### src/rtl/fdiv_pkg.sv
// Shared definitions for the FP divider issue queue: FP32 field positions,
// canonical quiet NaN, controller state encoding and an operand classifier.
package fdiv_pkg;

  localparam int unsigned FP_W   = 32;
  localparam int unsigned SIGN   = 31;
  localparam int unsigned EXP_HI = 30;
  localparam int unsigned EXP_LO = 23;
  localparam int unsigned MAN_HI = 22;
  localparam int unsigned MAN_LO = 0;

  localparam logic [FP_W-1:0] QNAN = 32'h7FC0_0000;

  typedef enum logic [2:0] {
    IDLE  = 3'd0,
    CHECK = 3'd1,
    ISSUE = 3'd2,
    WAIT  = 3'd3,
    HOLD  = 3'd4
  } state_t;

  typedef struct packed {
    logic is_nan;
    logic is_inf;
    logic is_zero;
  } fp_class_t;

  // Denormals classify as none of the three and therefore go to the divider.
  function automatic fp_class_t fp32_classify(input logic [FP_W-1:0] x);
    fp_class_t c;
    logic exp_ones;
    logic exp_zero;
    logic man_zero;
    exp_ones  = (x[EXP_HI:EXP_LO] == 8'hFF);
    exp_zero  = (x[EXP_HI:EXP_LO] == 8'h00);
    man_zero  = (x[MAN_HI:MAN_LO] == 23'h0);
    c.is_nan  = exp_ones && !man_zero;
    c.is_inf  = exp_ones && man_zero;
    c.is_zero = exp_zero && man_zero;
    return c;
  endfunction

endpackage

### src/rtl/fdiv_req_fifo.sv
// Synchronous request FIFO; head is valid whenever empty is low.
module fdiv_req_fifo #(
  parameter int unsigned DEPTH = 4,
  parameter int unsigned WIDTH = 68
) (
  input  logic             clk,
  input  logic             rst,
  input  logic             push,
  input  logic             pop,
  input  logic [WIDTH-1:0] din,
  output logic             full,
  output logic             empty,
  output logic [WIDTH-1:0] head
);

  localparam int unsigned PTR_W = $clog2(DEPTH);
  localparam int unsigned CNT_W = PTR_W + 1;

  logic [WIDTH-1:0] mem [DEPTH];
  logic [PTR_W-1:0] wr_ptr;
  logic [PTR_W-1:0] rd_ptr;
  logic [CNT_W-1:0] count;
  logic             do_push;
  logic             do_pop;

  assign full    = (count == CNT_W'(DEPTH));
  assign empty   = (count == '0);
  assign do_push = push && !full;
  assign do_pop  = pop && !empty;
  assign head    = mem[rd_ptr];

  // Pointers wrap naturally since DEPTH is a power of two.
  always_ff @(posedge clk or negedge rst) begin
    if (!rst) begin
      wr_ptr <= '0;
      rd_ptr <= '0;
      count  <= '0;
    end else begin
      if (do_push) wr_ptr <= wr_ptr + PTR_W'(1);
      if (do_pop)  rd_ptr <= rd_ptr + PTR_W'(1);
      case ({do_push, do_pop})
        2'b10:   count <= count + CNT_W'(1);
        2'b01:   count <= count - CNT_W'(1);
        default: count <= count;
      endcase
    end
  end

  always_ff @(posedge clk) begin
    if (do_push) mem[wr_ptr] <= din;
  end

endmodule

### src/rtl/fdiv_issue_queue.sv
// In-order issue queue for the FP32 divider: resolves IEEE special operands
// locally and serialises normal divides, returning results in request order.
module fdiv_issue_queue
  import fdiv_pkg::*;
#(
  parameter int unsigned DEPTH = 4,
  parameter int unsigned TAG_W = 4
) (
  input  logic             clk,
  input  logic             rst,
  input  logic             req_valid,
  output logic             req_ready,
  input  logic [FP_W-1:0]  req_a,
  input  logic [FP_W-1:0]  req_b,
  input  logic [TAG_W-1:0] req_tag,
  output logic [FP_W-1:0]  div_a,
  output logic [FP_W-1:0]  div_b,
  output logic             div_start,
  output logic             div_enable,
  input  logic [FP_W-1:0]  div_q,
  input  logic             div_busy,
  input  logic             div_stall,
  output logic             res_valid,
  input  logic             res_ready,
  output logic [FP_W-1:0]  res_q,
  output logic [TAG_W-1:0] res_tag,
  output logic             res_dz,
  output logic             res_nv
);

  localparam int unsigned ENTRY_W  = 2 * FP_W + TAG_W;
  localparam int unsigned WAIT_W   = 2;
  localparam int unsigned WAIT_CYC = 2;

  state_t             state, state_n;
  logic [FP_W-1:0]    div_a_n, div_b_n, res_q_n;
  logic [TAG_W-1:0]   res_tag_n;
  logic               div_start_n, div_enable_n, res_valid_n, res_dz_n, res_nv_n;
  logic [WAIT_W-1:0]  wait_cnt, wait_cnt_n;

  logic               fifo_full, fifo_empty, fifo_pop;
  logic [ENTRY_W-1:0] head;
  logic [FP_W-1:0]    head_a, head_b;
  logic [TAG_W-1:0]   head_tag;

  fp_class_t          cls_a, cls_b;
  logic               sgn;
  logic               spec_hit, spec_dz, spec_nv;
  logic [FP_W-1:0]    spec_q;

  fdiv_req_fifo #(
    .DEPTH (DEPTH),
    .WIDTH (ENTRY_W)
  ) u_fifo (
    .clk   (clk),
    .rst   (rst),
    .push  (req_valid),
    .pop   (fifo_pop),
    .din   ({req_a, req_b, req_tag}),
    .full  (fifo_full),
    .empty (fifo_empty),
    .head  (head)
  );

  assign req_ready = !fifo_full;
  assign head_a    = head[ENTRY_W-1 -: FP_W];
  assign head_b    = head[TAG_W +: FP_W];
  assign head_tag  = head[TAG_W-1:0];
  assign cls_a     = fp32_classify(head_a);
  assign cls_b     = fp32_classify(head_b);
  assign sgn       = head_a[SIGN] ^ head_b[SIGN];

  // Special-operand screen in priority order; spec_hit low means use the divider.
  always_comb begin
    spec_hit = 1'b1;
    spec_q   = QNAN;
    spec_dz  = 1'b0;
    spec_nv  = 1'b0;
    if (cls_a.is_nan || cls_b.is_nan) begin
      spec_nv = 1'b1;
    end else if ((cls_a.is_zero && cls_b.is_zero) || (cls_a.is_inf && cls_b.is_inf)) begin
      spec_nv = 1'b1;
    end else if (cls_a.is_inf) begin
      spec_q = {sgn, 8'hFF, 23'h0};
    end else if (cls_b.is_zero) begin
      spec_q  = {sgn, 8'hFF, 23'h0};
      spec_dz = 1'b1;
    end else if (cls_a.is_zero || cls_b.is_inf) begin
      spec_q = {sgn, 31'h0};
    end else begin
      spec_hit = 1'b0;
    end
  end

  always_ff @(posedge clk or negedge rst) begin
    if (!rst) begin
      state      <= IDLE;
      div_a      <= '0;
      div_b      <= '0;
      div_start  <= 1'b0;
      div_enable <= 1'b0;
      res_valid  <= 1'b0;
      res_q      <= '0;
      res_tag    <= '0;
      res_dz     <= 1'b0;
      res_nv     <= 1'b0;
      wait_cnt   <= '0;
    end else begin
      state      <= state_n;
      div_a      <= div_a_n;
      div_b      <= div_b_n;
      div_start  <= div_start_n;
      div_enable <= div_enable_n;
      res_valid  <= res_valid_n;
      res_q      <= res_q_n;
      res_tag    <= res_tag_n;
      res_dz     <= res_dz_n;
      res_nv     <= res_nv_n;
      wait_cnt   <= wait_cnt_n;
    end
  end

  // wait_cnt reaches WAIT_CYC two cycles after div_start is visible to the divider.
  always_comb begin
    state_n     = state;
    div_a_n     = div_a;
    div_b_n     = div_b;
    div_start_n = 1'b0;
    res_valid_n = res_valid;
    res_q_n     = res_q;
    res_tag_n   = res_tag;
    res_dz_n    = res_dz;
    res_nv_n    = res_nv;
    wait_cnt_n  = wait_cnt;
    fifo_pop    = 1'b0;
    unique case (state)
      IDLE: begin
        if (!fifo_empty) state_n = CHECK;
      end
      CHECK: begin
        if (spec_hit) begin
          res_valid_n = 1'b1;
          res_q_n     = spec_q;
          res_tag_n   = head_tag;
          res_dz_n    = spec_dz;
          res_nv_n    = spec_nv;
          fifo_pop    = 1'b1;
          state_n     = HOLD;
        end else begin
          div_a_n = head_a;
          div_b_n = head_b;
          state_n = ISSUE;
        end
      end
      ISSUE: begin
        if (!div_stall && !div_busy) begin
          div_start_n = 1'b1;
          wait_cnt_n  = '0;
          state_n     = WAIT;
        end
      end
      WAIT: begin
        if (wait_cnt != WAIT_W'(WAIT_CYC)) begin
          wait_cnt_n = wait_cnt + WAIT_W'(1);
        end else if (!div_busy && !div_stall) begin
          res_valid_n = 1'b1;
          res_q_n     = div_q;
          res_tag_n   = head_tag;
          res_dz_n    = 1'b0;
          res_nv_n    = 1'b0;
          fifo_pop    = 1'b1;
          state_n     = HOLD;
        end
      end
      HOLD: begin
        if (res_ready) begin
          res_valid_n = 1'b0;
          state_n     = fifo_empty ? IDLE : CHECK;
        end
      end
      default: state_n = IDLE;
    endcase
    div_enable_n = (state_n != IDLE);
  end

endmodule

### config.mk
export PLATFORM = asap7
export DESIGN_NAME = fdiv_issue_queue
export DESIGN_NICKNAME = d
export VERILOG_FILES = /design/src/rtl/fdiv_pkg.sv /design/src/rtl/fdiv_req_fifo.sv /design/src/rtl/fdiv_issue_queue.sv
export SDC_FILE = /design/constraint.sdc
export NUM_CORES = 1
export LEC_CHECK = 0
export BUFFER_PORTS_ARGS = -buffer_cell BUFx4_ASAP7_75t_R
export CORE_UTILIZATION = 64
export CORNER = TC
export CTS_CLUSTER_DIAMETER = 10
export DETAILED_ROUTE_END_ITERATION = 8
export PLACE_DENSITY = 0.87
export SLEW_MARGIN = 25
export SYNTH_ARGS = -nofsm -noshare
export SYNTH_HDL_FRONTEND = slang
export SYNTH_SLANG_ARGS = --single-unit
### constraint.sdc
# times in ps, capacitances in fF
create_clock -name clk -period 1500 [get_ports clk]
set_input_delay 225 -clock clk [delete_from_list [all_inputs] [get_ports clk]]
set_output_delay 225 -clock clk [all_outputs]
set_load 0.5 [all_outputs]
---- Word level (Yosys, flattened, before mapping) ----
Memories as Yosys holds them, arrays and structs flattened.
Cells that the tools add are included.
word-level totals
  memory bits (writable) .................. 272
  output and inout bits ................... 106
  memories kept ........................... 1
  bits in registers ....................... 117
  logic and storage cells ................. 127
  bits of input ports ..................... 106
cells by class
  reduce and logical (&&, ||, !) cells .... 35
  muxes and demuxes ....................... 54
  $add $sub $neg .......................... 5
  eq/ne operators ......................... 16
  bitwise gates (word level) .............. 2
memories
  memory      words  bits a word  read ports  clocked after Yosys merged registers in  write ports  line                 source
  u_fifo.mem  4      68           1           0                                        1            fdiv_req_fifo.sv:19  logic [WIDTH-1:0] mem [DEPTH];
operator list
  kind                   number
  $mux W32               8
  $pmux W32 S2           1
  $logic_not A23 Y1      2
  $mux W1                26
  $mux W3                6
  $eq A8 B8 Y1 const B   2
  $logic_not A8 Y1       2
  $pmux W3 S5            1
  $ne A2 B2 Y1 const B   7
  $mux W4                3
  $logic_and A1 B1 Y1    11
  $pmux W4 S2            1
  $add A2 B1 Y2 const B  3
  $eq A3 B2 Y1 const B   2
  $eq A3 B3 Y1 const B   2
  $logic_not A1 Y1       6
  $logic_not A3 Y1       2
  $pmux W1 S2            3
  $pmux W3 S2            1
  $reduce_bool A2 Y1     3
  $reduce_bool A3 Y1     2
  $reduce_and A5 Y1      1
  $mux W2                2
  $pmux W2 S2            1
  12 further kinds       14

---- Logic depth before layout (Yosys ltp) ----
Gate-level depths: netlist of the first run.
An unclocked memory read counts as a cell.
  depth after elaboration ................. 14
  mapped depth ............................ 14
  gate-level depth less buffers ........... 9

---- By module ----
A second synthesis of the first run with hierarchy kept.
second synthesis, totals
  cells, all modules ...................... 1980
  area, all modules ....................... 258.605 µm²
by module, submodules not included
  module            cells each  seq. area each (µm²)  area each (µm²)  times used
  fdiv_req_fifo     1453        81.969                183.023          1
  fdiv_issue_queue  527         41.699                75.583           1

---- Worst setup path after synthesis of the first run ----
No wires, ideal clock.
  path kind ............................... flip-flop to flip-flop
  start point ............................. register u_fifo.rd_ptr[0]
  end point ............................... register res_nv
  clock period less this slack ............ 497.9 ps
  library setup time ...................... 26.9 ps
  arrival time ............................ 471.0 ps
  required time ........................... 1473.1 ps
  path slack .............................. 1002.1 ps
  path buffers ............................ 4
  stages on the path, launching flop included .. 14
  cells stage by stage .................... DFFASRHQNx1 -> INVx2 -> BUFx2 -> BUFx2 -> AOI211x1 -> OR4x1 -> OR5x1 -> OR5x1 -> NAND3x1 -> BUFx3 -> NAND2x2 -> BUFx3 -> OR3x1 -> OAI21x1
on the way
  longest elaborated chain between the ends .. 11
  elaborated cells on any way between the ends .. 31
  those cells by class .................... eq/ne: 3; mux: 9; reduce/logical: 18; memory: 1
ends and longest elaborated chain
  element                                        line                            source
  start: declaration                             fdiv_req_fifo.sv:21             logic [PTR_W-1:0] rd_ptr;
  start signal: assignment                       fdiv_req_fifo.sv:40             if (do_pop) rd_ptr <= rd_ptr + PTR_W'(1);
  $mem_v2 Z4 W68 *                               n/a
  $logic_not A23 Y1 (tied with other cells)      fdiv_pkg.sv:36                  man_zero = (x[MAN_HI:MAN_LO] == 23'h0);
  $logic_and A1 B1 Y1, on equally long branches  fdiv_pkg.sv:39, fdiv_pkg.sv:38
  $logic_or A1 B1 Y1                             fdiv_issue_queue.sv:88          end else if (cls_a.is_zero || cls_b.is_inf) begin
  $mux W1                                        fdiv_issue_queue.sv:88
  $mux W1                                        fdiv_issue_queue.sv:85          end else if (cls_b.is_zero) begin
  $mux W1                                        fdiv_issue_queue.sv:83          end else if (cls_a.is_inf) begin
  $mux W1                                        fdiv_issue_queue.sv:81          end else if ((cls_a.is_zero && cls_b.is_zero) || (cls_a.is_inf && cls_b.is_inf)) begin
  $mux W1                                        fdiv_issue_queue.sv:79          if (cls_a.is_nan || cls_b.is_nan) begin
  $ne A2 B2 Y1 (no source line)                  n/a
  $reduce_and A4 Y1 (no source line)             n/a
  end signal: assignment                         fdiv_issue_queue.sv:118         res_nv <= res_nv_n;
  end: declaration                               fdiv_issue_queue.sv:28          output logic res_nv
Mark *: on every way between the ends. The rest lies on a longest branch, timed or not. The select of a mux whose other input is x is not followed.
A chain may end at the register's enable or synchronous reset.

---- Worst setup path in the final report of the first run ----
  start point ............................. register u_fifo.rd_ptr[1]
  end point ............................... register u_fifo.count[0]
on the way
  longest elaborated chain between the ends .. 14
  elaborated cells on any way between the ends .. 32
  those cells by class .................... eq/ne: 4; mux: 8; reduce/logical: 19; memory: 1
ends and longest elaborated chain
  element                                                   line                            source
  $mem_v2 Z4 W68 *                                          n/a
  $logic_not A23 Y1 (tied with other cells)                 fdiv_pkg.sv:36
  $logic_and A1 B1 Y1, on equally long branches             fdiv_pkg.sv:39, fdiv_pkg.sv:38
  $logic_or A1 B1 Y1                                        fdiv_issue_queue.sv:88
  $mux W1                                                   fdiv_issue_queue.sv:88
  $mux W1                                                   fdiv_issue_queue.sv:85
  $mux W1                                                   fdiv_issue_queue.sv:83
  $mux W1                                                   fdiv_issue_queue.sv:81
  $mux W1 *                                                 fdiv_issue_queue.sv:79
  $mux W1 *                                                 fdiv_issue_queue.sv:141         if (spec_hit) begin
  $pmux W1 S2 *                                             fdiv_issue_queue.sv:136         unique case (state)
  $logic_and A1 B1 Y1 *                                     fdiv_req_fifo.sv:29             assign do_pop = pop && !empty;
  $eq A2 B1 Y1 / $eq A2 B2 Y1 (equally long branches)       fdiv_req_fifo.sv:41             case ({do_push, do_pop})
  $pmux W3 S2 / $reduce_bool A2 Y1 (equally long branches)  n/a
  end signal: assignment                                    fdiv_req_fifo.sv:42             2'b10: count <= count + CNT_W'(1);
  end signal: assignment                                    fdiv_req_fifo.sv:43             2'b01: count <= count - CNT_W'(1);
  end signal: assignment                                    fdiv_req_fifo.sv:44             default: count <= count;
  end: declaration                                          fdiv_req_fifo.sv:22             logic [CNT_W-1:0] count;
Mark *: on every way between the ends. The rest lies on a longest branch, timed or not.

==> results.py, run 1 <==
metrics = {
    "clock_network": {
        "cts_setup_buffers": 0,
        "cts_tree": "done",
        "hold_buffers": 0,
        "cts_sinks": 389,
        "htree_num_levels": 2,
        "cts_resized": 0,
        "numCtsBuffers": 44,
        "insertion_delay_ps": 102,
        "cts_root_buf": "BUFx4",
        "cts_buffer_depth": 3,
        "clk_pin_slew_worst_paths_ps": 16,
    },
    "job": {
        "drv_cap": 0,
    },
    "detailed_routing": {
        "vias_per_cell": 7.40,
        "wl_m2_um": 1970,
        "drc": 0,
        "post_drt_wl_per_cell_um": 2.17,
        "antenna_left": 0,
        "wl_m4_um": 674,
        "drt-pass1-iter-count": 4,
        "routed_wl_um": 5250,
        "drtIter0Drc": 506,
        "route.vias.total": 17900,
        "wl_m3_um": 2430,
    },
    "setup_path": {
        "startpoint": "u_fifo.rd_ptr[1]",
        "cp.arrival_ps": 750,
        "critPathCaptureType": "flip-flop",
        "slowest_delay_ps": 79,
        "worstPathCellList": "BUFx10, BUFx24, OA211x2, OR4x1, OR5x1, OR5x1, NAND3x1, AND2x2, NAND2x1, XNOR2x2",
        "rr_worst_depth": 10,
        "crit_path_max_fanout": 90,
        "r2r-end": "u_fifo.count[0]",
        "crit_slowest_cell": "AND2x2",
        "crit_buf_inv": 2,
        "rrSetupSlack_ps": 834,
        "start_kind": "flip-flop",
        "crit_path_frequent_cell": "OR5x1",
        "critPathRequiredTime_ps": 1584,
        "worst-path-stages": 10,
        "path_class": "reg2reg",
        "rr_startpoint": "u_fifo.rd_ptr[1]",
        "crit_end": "u_fifo.count[0]",
        "critPathTopFamily": "simple AND/OR/NAND/NOR gates",
    },
    "finish": {
        "multi_input_area_um2": 120,
        "final_layout_size_suffix_gt1_share_pct": 26.2,
        "nets": 2347,
        "area_growth_syn_to_layout_pct": 14.3,
        "seq_area_um2": 124,
        "final_common_cell": "AO21x1",
        "stdcell_count": 2422,
        "mostFrequentLayoutCells": "318 x AO21x1, 279 x NOR2x1, 272 x DFFHQNx1",
        "num_antenna_cells": 0,
        "nFillCells": 1963,
    },
    "floorplan": {
        "start_util_pct": 65.2,
        "fp.dieH_um": 22.3,
        "ios": 212,
        "dieArea_um2": 498,
        "fp.coreArea_um2": 405,
        "fp-row-count": 74,
        "die_w_um": 22.3,
    },
    "grt": {
        "grt_pass1_vias": 16300,
        "grt_max_degree": 233,
        "grt_use_total_pct": 12.6,
        "grt_pass1_wl_um": 8350,
        "grt-ovfl-total": 0,
    },
    "synth": {
        "netlist_area_um2": 264,
        "ys_types": 34,
        "synth-seq-cells": 389,
        "synth-seq-area-share_pct": 46.9,
        "avgSynthCellArea_um2": 0.134,
        "yosysWarnings": 1,
        "netlist_instances": 1976,
    },
    "timing": {
        "maxSlewHeadroom_pct": 29.6,
        "slew_viol_final": 0,
        "rsz0062_at_grt": "no",
        "fin_crit_ps": 666,
        "skew_ps": 8.17,
        "setup_slack_ps": 834,
        "finalSetupViolations": 0,
        "hold_viol": 0,
        "fmax_ghz": 1.50,
        "final.period_utilization_pct": 44.4,
        "tightest_slew_ps": 225,
        "tns_ps": 0,
    },
    "power_and_ir_drop": {
        "p_leak_uw": 0.236,
        "power_uw": 1780,
        "pwr_density_cell_nw_per_um2": 5910,
        "vdd_drop_max_mv": 2.47,
    },
    "placement": {
        "io_buffers": 211,
        "place.gp.congestion": 0.555,
        "pre_cts_slack_ps": 754,
        "dp_hpwl_um": 3410,
        "dp.cells": 2329,
    },
    "min_path": {
        "hold_class": "reg2reg",
        "min_from": "res_nv",
    },
    "status": {
        "status": "completed",
    },
}
[per-stage QoR]
step                utilization (%)  hold slack (ps)  cell area [um2]
finish                         74.5             56.2              302
global route                   74.5             60.2              302
CTS                            73.4             56.7              297
detailed placement             70.6             57.0              286
global placement               70.6             56.8              286
floorplan                         -             54.8              269
[worst min path at each step]
stage / slack (ps) / end / cells past startpoint
final: 56 / res_nv / 1
after global placement: 57 / res_nv / 1
after CTS: 57 / res_nv / 1
after floorplan: 55 / res_nv / 1
after global routing: 60 / div_a[23] / 1
after detailed placement: 57 / res_nv / 1
[synthesized netlist by cell type, drive strengths merged]
master	instances	area, um2
AO21	318	27.8
OR4	36	3.67
OA211	99	11.5
OR3	42	3.67
AND5	6	0.700
AND3	32	2.80
INV	216	9.48
OR5	8	0.933
OA22	9	1.31
TIEHI	1	0.0437
AND4	8	0.816
AOI211	16	2.80
AO22	7	0.919
AND2	72	6.30
AOI21	7	0.816
DFFHQN	272	79.3
OAI22	1	0.146
NAND3	2	0.321
OAI21	18	2.10
AO211	24	5.60
OR2	25	2.19
NAND2	174	15.3
AOI22	3	0.437
DFFASRHQN	117	44.4
BUF	135	10.7
OA21	41	4.18
NOR3	2	0.321
NOR2	279	24.4
XNOR2	6	0.962
[flip-flops by register name, summed over array words and instances (netlist names)]
signal         count
u_fifo.mem       272
div_a             32
div_b             32
res_q             32
res_tag            4
state              3
u_fifo.count       3
u_fifo.rd_ptr      2
u_fifo.wr_ptr      2
wait_cnt           2
div_enable         1
div_start          1
res_dz             1
res_nv             1
res_valid          1
[report_power, final]
group | total [uW] | switching [uW] | leakage (uW) | internal, uW
Combinational | 846 | 390 | 0.139 | 456
Clock | 238 | 105 | 0.0142 | 133
Sequential | 698 | 120 | 0.0833 | 578
[metal layers]
layer	part of all wire (%)	vias to the layer above	global-route usage (%)
M7	0	-	0
M6	0	0	0
M5	3.3	0	3.14
M4	13	181	3.44
M3	46	1222	24.1
M2	38	9578	31.2
M1	-	6930	-
[cell families (layout without fill, tap and decap cells)]
family | Yosys count | after routing | share of synthesized area (%)
and+or+nand+nor | 686 | 686 | 23.3
AOI/OAI and AO/OA | 543 | 543 | 21.9
DFF | 389 | 389 | 46.9
buffers and inverters | 351 | 533 | 7.63
xor gates and xnor gates | 6 | 6 | 0.365
other | 1 | 117 | 0.0166
[area by class of cell]
class                           count  area share [%]
Clock buffer                       77            3.61
Tap cell                          148            1.43
Multi-Input combinational cell   1235            39.8
Clock inverter                      2          0.0387
Tie cell                          117            1.70
Sequential cell                   389            41.0
Timing Repair Buffer              238            9.26
Inverter                          216            3.14
[worst register-to-register path: cells and delay by family, from the launching register on]
family | cells | stage delay [ps]
buf+inv | 2 | 84
compound gates | 1 | 107
flops | 1 | 75
xor+xnor | 1 | 36
simple gates | 6 | 346
Power figures use the tool's default switching activity.
==> run 2: changes to the inputs <==
--- a/config.mk
+++ b/config.mk
@@ -6,11 +6,11 @@
 export NUM_CORES = 1
 export LEC_CHECK = 0
 export BUFFER_PORTS_ARGS = -buffer_cell BUFx4_ASAP7_75t_R
-export CORE_UTILIZATION = 64
+export CORE_UTILIZATION = 54
 export CORNER = TC
 export CTS_CLUSTER_DIAMETER = 10
 export DETAILED_ROUTE_END_ITERATION = 8
-export PLACE_DENSITY = 0.87
+export PLACE_DENSITY = 0.79
 export SLEW_MARGIN = 25
 export SYNTH_ARGS = -nofsm -noshare
 export SYNTH_HDL_FRONTEND = slang
==> constraint.sdc (replaced) <==
# times in ps, capacitances in fF
create_clock -name clk -period 610 [get_ports clk]
set_input_delay 91.5 -clock clk [delete_from_list [all_inputs] [get_ports clk]]
set_output_delay 91.5 -clock clk [all_outputs]
set_load 0.5 [all_outputs]
==> run 2 against run 1 <==
Against the previous run:
- the run now ends with negative setup slack unresolved
- count of clock-buffer cells in the layout decreased by 43
- first-iteration DRC count fell by 17%
- routed wire length grew 4.1%
- total power increased by 140%
- worst hold slack lost 33 ps
- fmax is 6.3% higher
- non-clock buffer count increased by 1
- combinational power rose by 140%
- sequential share of layout area increased by 0.56 points
- largest power group unchanged
- global-route usage is 1.8 points lower
- critical path type unchanged
- highest routed layer unchanged
- die area is 17% higher
- critical endpoint is now div_a[9]
==> results.py, run 2 (synthesis gave the netlist of run 1 again) <==
metrics = {
    "detailed_routing": {
        "drt-pass1-iter-count": 4,
        "post_drt_wl_per_cell_um": 2.28,
        "route.vias.total": 17800,
        "wl_m3_um": 2510,
        "wl_m4_um": 658,
        "drc": 0,
        "vias_per_cell": 7.43,
        "drtIter0Drc": 422,
        "routed_wl_um": 5470,
        "antenna_left": 0,
        "wl_m2_um": 2170,
    },
    "setup_path": {
        "critPathCaptureType": "flip-flop",
        "crit_path_max_fanout": 87,
        "path_class": "reg2reg",
        "cp.arrival_ps": 695,
        "start_kind": "flip-flop",
        "critPathRequiredTime_ps": 678,
    },
    "clock_network": {
        "cts_buffer_depth": 3,
        "numCtsBuffers": 21,
        "cts_tree": "done",
        "insertion_delay_ps": 92,
        "clk_pin_slew_worst_paths_ps": 18,
        "cts_sinks": 389,
        "cts_root_buf": "BUFx8",
        "htree_num_levels": 1,
    },
    "finish": {
        "nets": 2325,
        "final_common_cell": "AO21x1",
        "largest_reg_flops": 272,
        "area_growth_syn_to_layout_pct": 12.7,
        "num_antenna_cells": 0,
        "final_layout_size_suffix_gt1_share_pct": 24.9,
        "design_area_um2": 297,
        "mostFrequentLayoutCells": "318 x AO21x1, 279 x NOR2x1, 272 x DFFHQNx1",
        "post-route-util_pct": 61.7,
        "stdcell_count": 2395,
        "regMostFlops": "u_fifo.mem",
    },
    "power_and_ir_drop": {
        "p_sw_uw": 1520,
        "swShare_pct": 35.2,
        "p_leak_uw": 0.229,
        "cell_internal_pwr_uw": 2800,
        "power_uw": 4320,
        "pwr-share-seq_pct": 39.6,
        "comb_power_share_pct": 47.9,
        "pwr_density_cell_nw_per_um2": 14500,
        "clockPowerShare_pct": 12.5,
        "vdd_drop_max_mv": 7.01,
    },
    "min_path": {
        "hold_class": "in2async",
    },
    "timing": {
        "setup_slack_ps": -16.8,
        "maxSlewHeadroom_pct": 27.1,
        "rsz0062_at_grt": "no",
        "fin_crit_ps": 627,
        "finalSetupViolations": 15,
        "tightest_slew_ps": 233,
        "hold_viol": 0,
        "slew_viol_final": 0,
        "fmax_ghz": 1.60,
        "final.period_utilization_pct": 103,
        "skew_ps": 10.1,
    },
    "grt": {
        "busiest_layer": "M2",
        "grtUsagem2_pct": 27.9,
        "grt_use_total_pct": 10.8,
        "grt_max_degree": 175,
        "gr-usage-m3_pct": 21.0,
        "grt_pass1_vias": 15800,
        "grt-ovfl-total": 0,
        "grt_pass1_wl_um": 8320,
        "m4_usage_pct": 2.45,
    },
    "placement": {
        "io_buffers": 211,
        "dp_hpwl_um": 3630,
        "placed_area_um2": 288,
        "place.gp.congestion": 0.559,
        "dp.cells": 2356,
    },
    "floorplan": {
        "ios": 212,
        "fp.dieH_um": 24.1,
        "start_util_pct": 54.8,
        "fp-row-count": 81,
        "dieArea_um2": 581,
        "die_w_um": 24.1,
        "fp.coreArea_um2": 482,
    },
    "job": {
        "drv_cap": 0,
    },
    "status": {
        "status": "finished with violations",
        "violations": "negative setup slack",
    },
}
==> run 2: changes by cell type in the layout (fill, tap and decap cells not counted), moves of 4 or more <==
cell / previous run / this run
BUFx3: 5 / 11
BUFx4: 220 / 211
BUFx2: 17 / 5
BUFx8: 40 / 4
BUFx24: 8 / 2
BUFx10: 6 / 10
BUFx16f: 2 / 19
BUFx4f: 6 / 2
==> run 2: path summary, 6_finish.rpt <==
| path | startpoint | to | slack [ps] | cells past startpoint |
|---|---|---|---|---|
| min in group clk | req_b[15] | u_fifo.mem[1][19] | 31 | 2 |
| max | u_fifo.rd_ptr[1] | div_a[9] | -17 | 11 |
| min reg2reg | res_q[31] | res_q[31] | 58 | 1 |
| min | rst | res_q[14] | 24 | 1 |
| max in group asynchronous | rst | res_q[7] | 435 | 2 |
| max reg2reg | u_fifo.rd_ptr[1] | div_a[9] | -17 | 11 |
==> run 2: layer usage <==
metal	up-vias	share of wire [%]
M1	6866	-
M6	0	0
M3	1183	46
M7	-	0
M2	9580	40
M4	157	12
M5	0	2.4
==> run 2: cell type report <==
cell class	count	area (um2)
Fill cell	2412	184
Tap cell	162	4.72
Inverter	216	9.49
Multi-Input combinational cell	1235	120
Clock buffer	34	8.41
Clock inverter	3	0.175
Sequential cell	389	124
Timing Repair Buffer	239	25.7
Tie cell	117	5.12
==> run 2: power by group through the flow <==
stage / clock, uW / combinational (uW) / sequential (uW)
after global placement: 0 / 2020 / 1730
after global routing: 564 / 2170 / 1730
after floorplan: 0 / 1720 / 1700
after CTS: 544 / 2050 / 1710
after detailed placement: 0 / 2040 / 1730
final: 540 / 2070 / 1710
==> run 2: worst max-delay path, cell delays in order (launching register included) <==
cell         delay, ps
DFFASRHQNx1         76
BUFx6f              27
BUFx16f             32
NAND2x1             16
OA211x2             39
OR4x1               40
OR5x1               50
OR5x1               77
NAND3x2             42
BUFx10              37
OR3x1               41
AND2x2              20
==> run 2: timing repair <==
action	in CTS	in global routing
resized for setup	0	6
hold buffers	0	0
setup buffers	0	1
endpoints found under the setup margin	0	77
==> run 2: metrics by stage <==
stage                     setup WS, ps  setup TNS (ps)  hold WS [ps]
after floorplan                    112               0          54.8
after global placement            23.2               0          57.4
after detailed placement          18.4               0          58.8
after CTS                         10.9               0          27.1
after global routing              5.47               0          24.1
final                            -16.8            -151          23.5
